===== src/rtl/uart_pkg.sv =====
// Shared types and constants for the UART transmit byte buffer.
package uart_pkg;

    localparam int unsigned UART_TX_FIFO_DEPTH = 16;

    typedef enum logic [1:0] {
        IDLE,
        LAUNCH,
        WAIT_BUSY,
        WAIT_DONE
    } tx_fifo_state_t;

endpackage


===== src/rtl/uart_byte_fifo.sv =====
// Circular byte FIFO with registered occupancy flags and a sticky overflow flag.
module uart_byte_fifo
    import uart_pkg::*;
#(
    parameter  int unsigned DEPTH = UART_TX_FIFO_DEPTH,
    localparam int unsigned AW    = $clog2(DEPTH)
) (
    input  logic          clk,
    input  logic          nrst,
    input  logic [7:0]    wr_data,
    input  logic          wr_en,
    input  logic          pop,
    input  logic          ovf_clr,
    output logic [7:0]    rd_data,
    output logic          full,
    output logic          empty,
    output logic [AW:0]   count,
    output logic          overflow
);

    logic [7:0]    r_mem [DEPTH];
    logic [AW-1:0] r_wr_ptr;
    logic [AW-1:0] r_rd_ptr;
    logic [AW:0]   r_count;
    logic          r_full;
    logic          r_empty;
    logic          r_overflow;

    logic          w_wr_acc;
    logic          w_pop;
    logic [AW:0]   w_count_nxt;

    // A write while full is dropped regardless of a same-cycle pop.
    assign w_wr_acc = wr_en & ~r_full;
    assign w_pop    = pop & ~r_empty;

    always_comb begin
        w_count_nxt = r_count;
        if (w_wr_acc && !w_pop) begin
            w_count_nxt = r_count + (AW+1)'(1);
        end else if (!w_wr_acc && w_pop) begin
            w_count_nxt = r_count - (AW+1)'(1);
        end
    end

    always_ff @(posedge clk) begin
        if (w_wr_acc) begin
            r_mem[r_wr_ptr] <= wr_data;
        end
    end

    always_ff @(posedge clk) begin
        if (!nrst) begin
            r_wr_ptr   <= '0;
            r_rd_ptr   <= '0;
            r_count    <= '0;
            r_full     <= 1'b0;
            r_empty    <= 1'b1;
            r_overflow <= 1'b0;
        end else begin
            if (w_wr_acc) begin
                r_wr_ptr <= r_wr_ptr + AW'(1);
            end
            if (w_pop) begin
                r_rd_ptr <= r_rd_ptr + AW'(1);
            end
            r_count <= w_count_nxt;
            r_full  <= (w_count_nxt == (AW+1)'(DEPTH));
            r_empty <= (w_count_nxt == '0);
            // Set dominates clear.
            if (wr_en && r_full) begin
                r_overflow <= 1'b1;
            end else if (ovf_clr) begin
                r_overflow <= 1'b0;
            end
        end
    end

    assign rd_data  = r_mem[r_rd_ptr];
    assign full     = r_full;
    assign empty    = r_empty;
    assign count    = r_count;
    assign overflow = r_overflow;

endmodule


===== src/rtl/uart_tx_fifo.sv =====
// Byte buffer and launch sequencer feeding the UART transmitter over tx_data/tx_start/tx_busy.
module uart_tx_fifo
    import uart_pkg::*;
#(
    parameter  int unsigned DEPTH = UART_TX_FIFO_DEPTH,
    localparam int unsigned AW    = $clog2(DEPTH)
) (
    input  logic          clk,
    input  logic          nrst,
    input  logic [7:0]    wr_data,
    input  logic          wr_en,
    output logic          full,
    output logic          empty,
    output logic [AW:0]   count,
    output logic          overflow,
    input  logic          ovf_clr,
    output logic [7:0]    tx_data,
    output logic          tx_start,
    input  logic          tx_busy
);

    tx_fifo_state_t r_state;
    logic [7:0]     r_tx_data;
    logic           r_tx_start;

    logic           w_pop;
    logic [7:0]     w_rd_data;
    logic           w_empty;

    uart_byte_fifo #(
        .DEPTH (DEPTH)
    ) u_fifo (
        .clk      (clk),
        .nrst     (nrst),
        .wr_data  (wr_data),
        .wr_en    (wr_en),
        .pop      (w_pop),
        .ovf_clr  (ovf_clr),
        .rd_data  (w_rd_data),
        .full     (full),
        .empty    (w_empty),
        .count    (count),
        .overflow (overflow)
    );

    // Pop happens only on the IDLE->LAUNCH transition.
    assign w_pop = (r_state == IDLE) && !w_empty && !tx_busy;

    always_ff @(posedge clk) begin
        if (!nrst) begin
            r_state    <= IDLE;
            r_tx_data  <= 8'h00;
            r_tx_start <= 1'b0;
        end else begin
            r_tx_start <= 1'b0;
            case (r_state)
                IDLE: begin
                    if (w_pop) begin
                        r_tx_data  <= w_rd_data;
                        r_tx_start <= 1'b1;
                        r_state    <= LAUNCH;
                    end
                end
                LAUNCH: begin
                    r_state <= WAIT_BUSY;
                end
                WAIT_BUSY: begin
                    if (tx_busy) begin
                        r_state <= WAIT_DONE;
                    end
                end
                WAIT_DONE: begin
                    if (!tx_busy) begin
                        r_state <= IDLE;
                    end
                end
                default: begin
                    r_state <= IDLE;
                end
            endcase
        end
    end

    assign empty    = w_empty;
    assign tx_data  = r_tx_data;
    assign tx_start = r_tx_start;

endmodule


===== config.mk =====
export PLATFORM = ihp-sg13g2
export DESIGN_NAME = uart_tx_fifo
export DESIGN_NICKNAME = d
export VERILOG_FILES = /design/src/rtl/uart_pkg.sv /design/src/rtl/uart_byte_fifo.sv /design/src/rtl/uart_tx_fifo.sv
export SDC_FILE = /design/constraint.sdc
export NUM_CORES = 1
export LEC_CHECK = 0
export ABC_AREA = 1
export BUFFER_PORTS_ARGS = -buffer_cell sg13g2_buf_2
export CAP_MARGIN = 20
export CORE_MARGIN = 24
export CORE_UTILIZATION = 59
export CTS_CLUSTER_DIAMETER = 50
export DETAILED_ROUTE_END_ITERATION = 8
export GPL_TIMING_DRIVEN = 0
export PLACE_DENSITY = 0.86
export SETUP_SLACK_MARGIN = 0.2
export SLEW_MARGIN = 10
export SYNTH_ARGS = -nofsm -noshare
export SYNTH_HDL_FRONTEND = slang
export SYNTH_SLANG_ARGS = --single-unit

===== constraint.sdc =====
create_clock -name clk -period 2.7 [get_ports clk]
set_input_delay 0.27 -clock clk [delete_from_list [all_inputs] [get_ports clk]]
set_output_delay 0.27 -clock clk [all_outputs]
set_load 0.02 [all_outputs]

==> metrics.csv, run 1 <==
stage,metric,value,unit
clock_tree,cts_tree,built,
grt,grt_usage,0.106,
cells_and_area,multi_input_area,4980,um^2
detailed_routing,ant_nets,0,
timing,fin_skew,0.00668,ns
power,swShare,0.184,
detailed_routing,vias,6860,
grt,overflow,0,
cells_and_area,area.sequential,7590,um^2
synth,synth_area,13300,um^2
die,rows,39,
grt,grt_pass1_vias,6658,
power,p_clk_frac,0.391,
cells_and_area,final_cell_count_no_fill,1104,
timing,drv_fanout,1,
critical_path,r2r_slack,0.98,ns
grt,grt_pass1_wl,47300,um
power,p_seq_frac,0.529,
synth,avgSynthCellArea,16.3,um^2
worst_hold_path,worstHoldPathType,input port to flip-flop,
critical_path,worstPathArrival,1.97,ns
synth,syn_inst,818,
synth,yosys_warnings,1,
placed_design,dp.cells,1050,
die,chipWidth,198,um
clock_tree,cts-root-buf,buf_8,
synth,ys_top_cells_by_count,"nand2_1, dfrbpq_1, o21ai_1",
timing,worstMarginPinSlew,0.376,ns
clock_tree,cts_setup_buffers,0,
grt,grt_max_degree,17,
synth,yosys-top-cells-area,"dfrbpq_1, o21ai_1, nand2_1, nand3_1, nand2b_1",
placed_design,placed_area,15100,um^2
timing,finalHoldViolCount,0,
detailed_routing,metal4_length,2610,um
power,p_comb_frac,0.080,
run_status,status,"complete, but fails checks",
die,core,22100,um^2
synth,synth_flop_cell,dfrbpq_1,
synth,yosysMostFrequentCell,nand2_1,
timing,min_period,1.72,ns
cells_and_area,diodes,0,
placed_design,gp_congestion,0.513,
timing,finalSetupViolations,0,
synth,synth_cell_types,28,
detailed_routing,drcViolationCount,0,
timing,fin_hold_ws,0.0962,ns
detailed_routing,dr.pass1.iters,4,
grt,antenna_found_initial,0,
placed_design,port_buffers,29,
detailed_routing,totalWireLength,30800,um
detailed_routing,dr.first_iter.drc_count,548,
critical_path,start_kind,flip-flop,
synth,synth.largest_area_cell,dfrbpq_1,
power,internal_power,0.00533,W
clock_tree,holdBufCountCts,0,
die,initial_utilization,0.602,
clock_tree,clock_latency,0.37,ns
job,cap_violations,0,
synth,yosysTopAreaCellShare,0.570,
clock_tree,clockBufferDepth,3,
clock_tree,clkTransAtPathRegs,0.03,ns
cells_and_area,layout-drive-gt1-share,0.123,
detailed_routing,wl_metal2,15300,um
clock_tree,cts_sinks,155,
timing,tns,0,ns
die,die_h,198,um
timing,max-slew-margin-rel,0.850,
critical_path,crit_required,2.95,ns
detailed_routing,drt-vias-per-instance,6.21,
timing,finalMaxSlewViolations,0,
clock_tree,cts_buffers,49,
clock_tree,cts_resized,0,
power,p_leak,466,nW
die,io_pins,30,
timing,max_freq,0.580,GHz
critical_path,worstSetupPathType,flip-flop to flip-flop,
critical_path,critical_path.max_fanout,8,
placed_design,hpwlAfterDp,22000,um
synth,synth-seq-cells,155,
run_status,violations,max-fanout violations,
die,n_tap_cell,0,
cells_and_area,stdcell_area,16600,um^2
cells_and_area,syn_to_final_growth,24.5,%
detailed_routing,route.metal3.wl,12800,um
die,dieArea,39300,um^2
cells_and_area,n_fill_cell,920,
power,pwr_density_cell,393,nW/um^2
power,power.switching,0.00120,W
synth,ys_seq_area_frac,0.570,
cells_and_area,nets,1114,
critical_path,end_kind,flip-flop,
power,vdd_drop_max,10500,uV
clock_tree,cts-htree-levels,5,
detailed_routing,wl_per_cell,27.9,um
timing,finalCritPeriodShare,0.639,
timing,grt_setup_unrepaired,no,
==> power by group through the flow <==
stage                     Combinational [W]  Clock (W)  Sequential [W]
after floorplan                    0.000328          0         0.00346
final                              0.000524    0.00255         0.00345
after CTS                          0.000510    0.00254         0.00345
after global routing               0.000581    0.00265         0.00347
after detailed placement           0.000495          0         0.00347
after global placement             0.000464          0         0.00346
==> sequential cells by signal (all words and copies together) (netlist names) <==
name / flops
u_fifo.r_wr_ptr: 4
u_fifo.r_mem: 128
u_fifo.empty: 1
u_fifo.full: 1
r_state: 2
u_fifo.count: 5
tx_data: 8
tx_start: 1
u_fifo.overflow: 1
u_fifo.r_rd_ptr: 4
==> critical path, stage by stage (launching register included) <==
cell	delay, ns
dfrbpq_1	0.17
buf_4	0.07
buf_1	0.16
inv_1	0.19
buf_2	0.14
buf_1	0.23
nand2b_1	0.12
nand3_1	0.05
nand3_1	0.19
nand3_1	0.08
and2_1	0.14
a21oi_1	0.07
==> cells in the final DEF, fill, tap and decap left out, drive strengths merged, types with 2 or more instances in the layout <==
cell type  instances
nand4              2
nand2            173
buf              186
tiehi            155
a21oi             46
inv               31
nand2b            61
nor3               9
dfrbpq           155
nor2b              7
and2               7
nor2              36
a22oi             11
o21ai            134
nand3             86
==> area by class of cell <==
cell class,count,share of cell area
Tie cell,155,0.0678
Buffer,59,0.0355
Clock buffer,49,0.0907
Clock inverter,5,0.00164
Timing Repair Buffer,78,0.0373
Sequential cell,155,0.458
Multi-Input combinational cell,577,0.300
Inverter,26,0.00940
==> cell families (layout without fill, tap and decap cells) <==
kind of cell / Yosys count / in the layout / synth area share
flip-flops: 155 / 155 / 0.570
buffers and inverters: 85 / 217 / 0.0560
other: 1 / 155 / 0.000545
AND/OR/NAND/NOR: 384 / 384 / 0.240
AO/OA/AOI/OAI: 192 / 192 / 0.133
XOR/XNOR: 1 / 1 / 0.00109
==> metrics by stage <==
stage,util,setup WS [ns],total power [W]
2_1_floorplan,-,1.62,0.00379
3_3_place_gp,0.664,1.32,0.00393
3_5_place_dp,0.680,1.07,0.00397
4_1_cts,0.749,1.02,0.00651
5_1_grt,0.749,0.868,0.00670
6_report,0.749,0.976,0.00653
==> worst paths after layout <==
check / start / endpoint / cells after the start
worst min-delay path: nrst / tx_data[7]$_SDFFE_PN0P_ / 3
worst max register to register: u_fifo.r_rd_ptr[0]$_SDFFE_PN0P_ / tx_data[6]$_SDFFE_PN0P_ / 11
worst min register to register: u_fifo.r_mem[0][0]$_DFFE_PP_ / u_fifo.r_mem[0][0]$_DFFE_PP_ / 2
worst max-delay path: u_fifo.r_rd_ptr[0]$_SDFFE_PN0P_ / tx_data[6]$_SDFFE_PN0P_ / 11
==> layer usage <==
metal,vias up,share of wire,track usage
Metal4,7,0.085,0.00476
Metal5,-,0.0025,0
Metal3,406,0.42,0.156
Metal1,3284,-,-
Metal2,3163,0.50,0.278
No activity file was read; power rests on OpenSTA's default activity.
==> run 2, diff against run 1 <==
==> constraint.sdc (replaced) <==
create_clock -name clk -period 1.8 [get_ports clk]
set_input_delay 0.18 -clock clk [delete_from_list [all_inputs] [get_ports clk]]
set_output_delay 0.18 -clock clk [all_outputs]
set_load 0.02 [all_outputs]
==> run 2 against run 1 <==
The flow still finishes with violations (max-fanout violations). Combinational power rose by 51%. Global-route usage hardly changed. Wire length rose by 0.82%. Non-clock buffer count grew 11. Cell area up 0.78%. Register-to-register slack got worse by 0.70 ns. Cell count rose by 1.0%. Clock power is 50% higher. Total power up 50%.
==> metrics.csv, run 2 (synthesis results as in run 1) <==
stage,metric,value,unit,change
detailed_routing,wl_per_cell,27.9,um,-0.17%
timing,finalMaxSlewViolations,0,,unchanged
placed_design,port_buffers,29,,unchanged
timing,worstMarginPinSlew,0.377,ns,+0.000515 ns
detailed_routing,totalWireLength,31100,um,+0.82%
die,die_h,198,um,unchanged
critical_path,crit_family,buffers and inverters,,
placed_design,hpwlAfterDp,22000,um,unchanged
die,initial_utilization,0.602,,unchanged
critical_path,cp-startpoint,wr_en,,
clock_tree,clockBufferDepth,3,,unchanged
critical_path,critical_path.max_fanout,8,,unchanged
cells_and_area,largest_register,u_fifo.r_mem,,
detailed_routing,dr.pass1.iters,5,,+1
critical_path,worstPathArrival,1.77,ns,-0.20 ns
grt,antenna_found_initial,0,,unchanged
run_status,violations,max-fanout violations,,
critical_path,start_kind,input port,,
power,internal_power,0.00800,W,+50%
critical_path,worstSetupPathType,input port to flip-flop,,
clock_tree,cts-root-buf,buf_8,,
timing,grt_setup_unrepaired,no,,
timing,finalCritPeriodShare,0.847,,
critical_path,critical_path_depth,10,,-1
timing,finalSetupViolations,0,,unchanged
critical_path,critPathBufInv,5,,unchanged
critical_path,worst_r2r_path_depth,10,,-1
worst_hold_path,worstHoldPathType,input port to flip-flop,,
detailed_routing,dr.first_iter.drc_count,545,,-0.55%
timing,min_period,1.52,ns,
die,chipWidth,198,um,unchanged
job,cap_violations,0,,unchanged
timing,fin_skew,0.00625,ns,-0.000433 ns
cells_and_area,nets,1125,,+0.99%
run_status,status,"complete, but fails checks",,
clock_tree,cts_sinks,155,,unchanged
critical_path,crit_required,2.04,ns,-0.91 ns
timing,finalHoldViolCount,0,,unchanged
clock_tree,cts_tree,built,,
detailed_routing,ant_nets,0,,unchanged
detailed_routing,drt-vias-per-instance,6.19,,-0.31%
clock_tree,cts-htree-levels,5,,unchanged
grt,grt_pass1_vias,6680,,+0.33%
worst_hold_path,hold_path_depth,3,,unchanged
power,p_seq_frac,0.528,,about the same
cells_and_area,layout_commonest_cell,nand2_1,,
power,power.total,0.00980,W,+50%
cells_and_area,layout-drive-gt1-share,0.132,,+0.00865
power,p_leak,462,nW,-0.92%
grt,grt_usage,0.107,,+0.000224
timing,drv_fanout,1,,unchanged
die,rows,39,,unchanged
grt,overflow,0,,unchanged
clock_tree,clkTransAtPathRegs,0.02,ns,about the same
power,p_clk_frac,0.391,,about the same
cells_and_area,syn_to_final_growth,25.5,%,
power,swShare,0.184,,about the same
power,vdd_drop_max,15700,uV,+49%
timing,max-slew-margin-rel,0.850,,about the same
power,pwr_density_cell,586,nW/um^2,+49%
clock_tree,cts_buffers,49,,unchanged
detailed_routing,drcViolationCount,0,,unchanged
critical_path,crit_path_frequent_cell,nand2_2,,
die,n_tap_cell,0,,unchanged
critical_path,cp_slowest_cell,dlygate4sd3_1,,
timing,max_freq,0.656,GHz,
detailed_routing,vias,6907,,+0.69%
placed_design,gp_congestion,0.513,,unchanged
power,p_comb_frac,0.081,,about the same
clock_tree,clock_latency,0.37,ns,about the same
grt,grt_pass1_wl,47500,um,+0.27%
power,power.switching,0.00180,W,+50%
die,io_pins,30,,unchanged
critical_path,r2r_start,u_fifo.r_rd_ptr[0]$_SDFFE_PN0P_,,
cells_and_area,diodes,0,,unchanged
critical_path,critical_path.max_stage_delay,0.35,ns,+0.12 ns
critical_path,end_kind,flip-flop,,
critical_path,r2r_slack,0.28,ns,-0.70 ns
critical_path,path_cells,dlygate4sd3_1 > buf_2 > nand2_2 > inv_4 > nand2_2 > nor3_2 > buf_8 > buf_1 > nor2_1 > a21oi_1,,
die,dieArea,39300,um^2,unchanged
critical_path,r2r_end,tx_data[0]$_SDFFE_PN0P_,,
critical_path,cp-endpoint,u_fifo.r_mem[15][6]$_DFFE_PP_,,
cells_and_area,final_cell_mix,"nand2_1, dfrbpq_1, tiehi",,
timing,tns,0,ns,unchanged
cells_and_area,largest_reg_flops,128,,unchanged
grt,grt_max_degree,17,,unchanged
die,core,22100,um^2,unchanged
==> run 2: worst reg2reg max path: stages (launching register included) <==
cell,delay [ns]
dfrbpq_1,0.17
buf_4,0.07
buf_2,0.13
nor2_2,0.14
buf_2,0.14
buf_1,0.21
a21oi_1,0.11
nand3_1,0.06
nand3_1,0.17
and2_1,0.12
a21oi_1,0.06
==> run 2: metal layers <==
| metal | vias to the layer above | routed length (um) | GRT usage |
|---|---|---|---|
| Metal1 | 3296 | - | - |
| Metal2 | 3189 | 15500 | 0.279 |
| Metal3 | 409 | 12800 | 0.157 |
| Metal4 | 13 | 2690 | 0.00487 |
| Metal5 | - | 132 | 0 |
==> run 2: layout make-up <==
cell class              instances  area (um^2)
flip-flops and latches        155         7590
fillers                       902         5430
multi-input cells             577         4980
clock buffers                  49         1500
tie cells                     155         1120
repair buffers                 89          740
plain buffers                  59          590
inverters                      26          160
clock inverters                 5         27.2
==> run 2: worst min-delay path by stage <==
stage / from / slack [ns] / end
2_1_floorplan: u_fifo.r_mem[11][3]$_DFFE_PP_ / 0.27 / u_fifo.r_mem[11][3]$_DFFE_PP_
3_3_place_gp: u_fifo.r_mem[4][0]$_DFFE_PP_ / 0.27 / u_fifo.r_mem[4][0]$_DFFE_PP_
3_5_place_dp: u_fifo.r_mem[9][2]$_DFFE_PP_ / 0.28 / u_fifo.r_mem[9][2]$_DFFE_PP_
4_1_cts: ovf_clr / 0.01 / u_fifo.overflow$_SDFFE_PN0P_
5_1_grt: tx_busy / 0.01 / r_state[0]$_SDFFE_PN0P_
6_report: tx_busy / 0.02 / r_state[1]$_SDFFE_PN0P_
==> run 2: what timing repair did <==
action,in CTS,in global routing
setup buffers,0,8
pin swaps,0,2
endpoints found under the hold margin,3,1
resized for setup,3,8
hold buffers,2,1
setup endpoints to repair,6,16
==> run 2: power by group through the flow <==
stage	combinational (W)	sequential (W)	clock (W)
3_3_place_gp	0.000696	0.00519	0
6_report	0.000793	0.00518	0.00383
5_1_grt	0.000881	0.00520	0.00397
3_5_place_dp	0.000743	0.00521	0
4_1_cts	0.000769	0.00518	0.00382
2_1_floorplan	0.000492	0.00520	0
==> run 2: stage by stage <==
stage	worst slack (ns)	std cells	utilization	area (um^2)	hold slack, ns
final	0.275	1115	0.755	16700	0.0214
after global routing	0.186	1115	0.755	16700	0.00960
after CTS	0.184	1106	0.751	16600	0.0106
after detailed placement	0.165	1050	0.680	15100	0.279
after global placement	0.433	1001	0.664	14700	0.275
after floorplan	0.755	972	-	14400	0.265
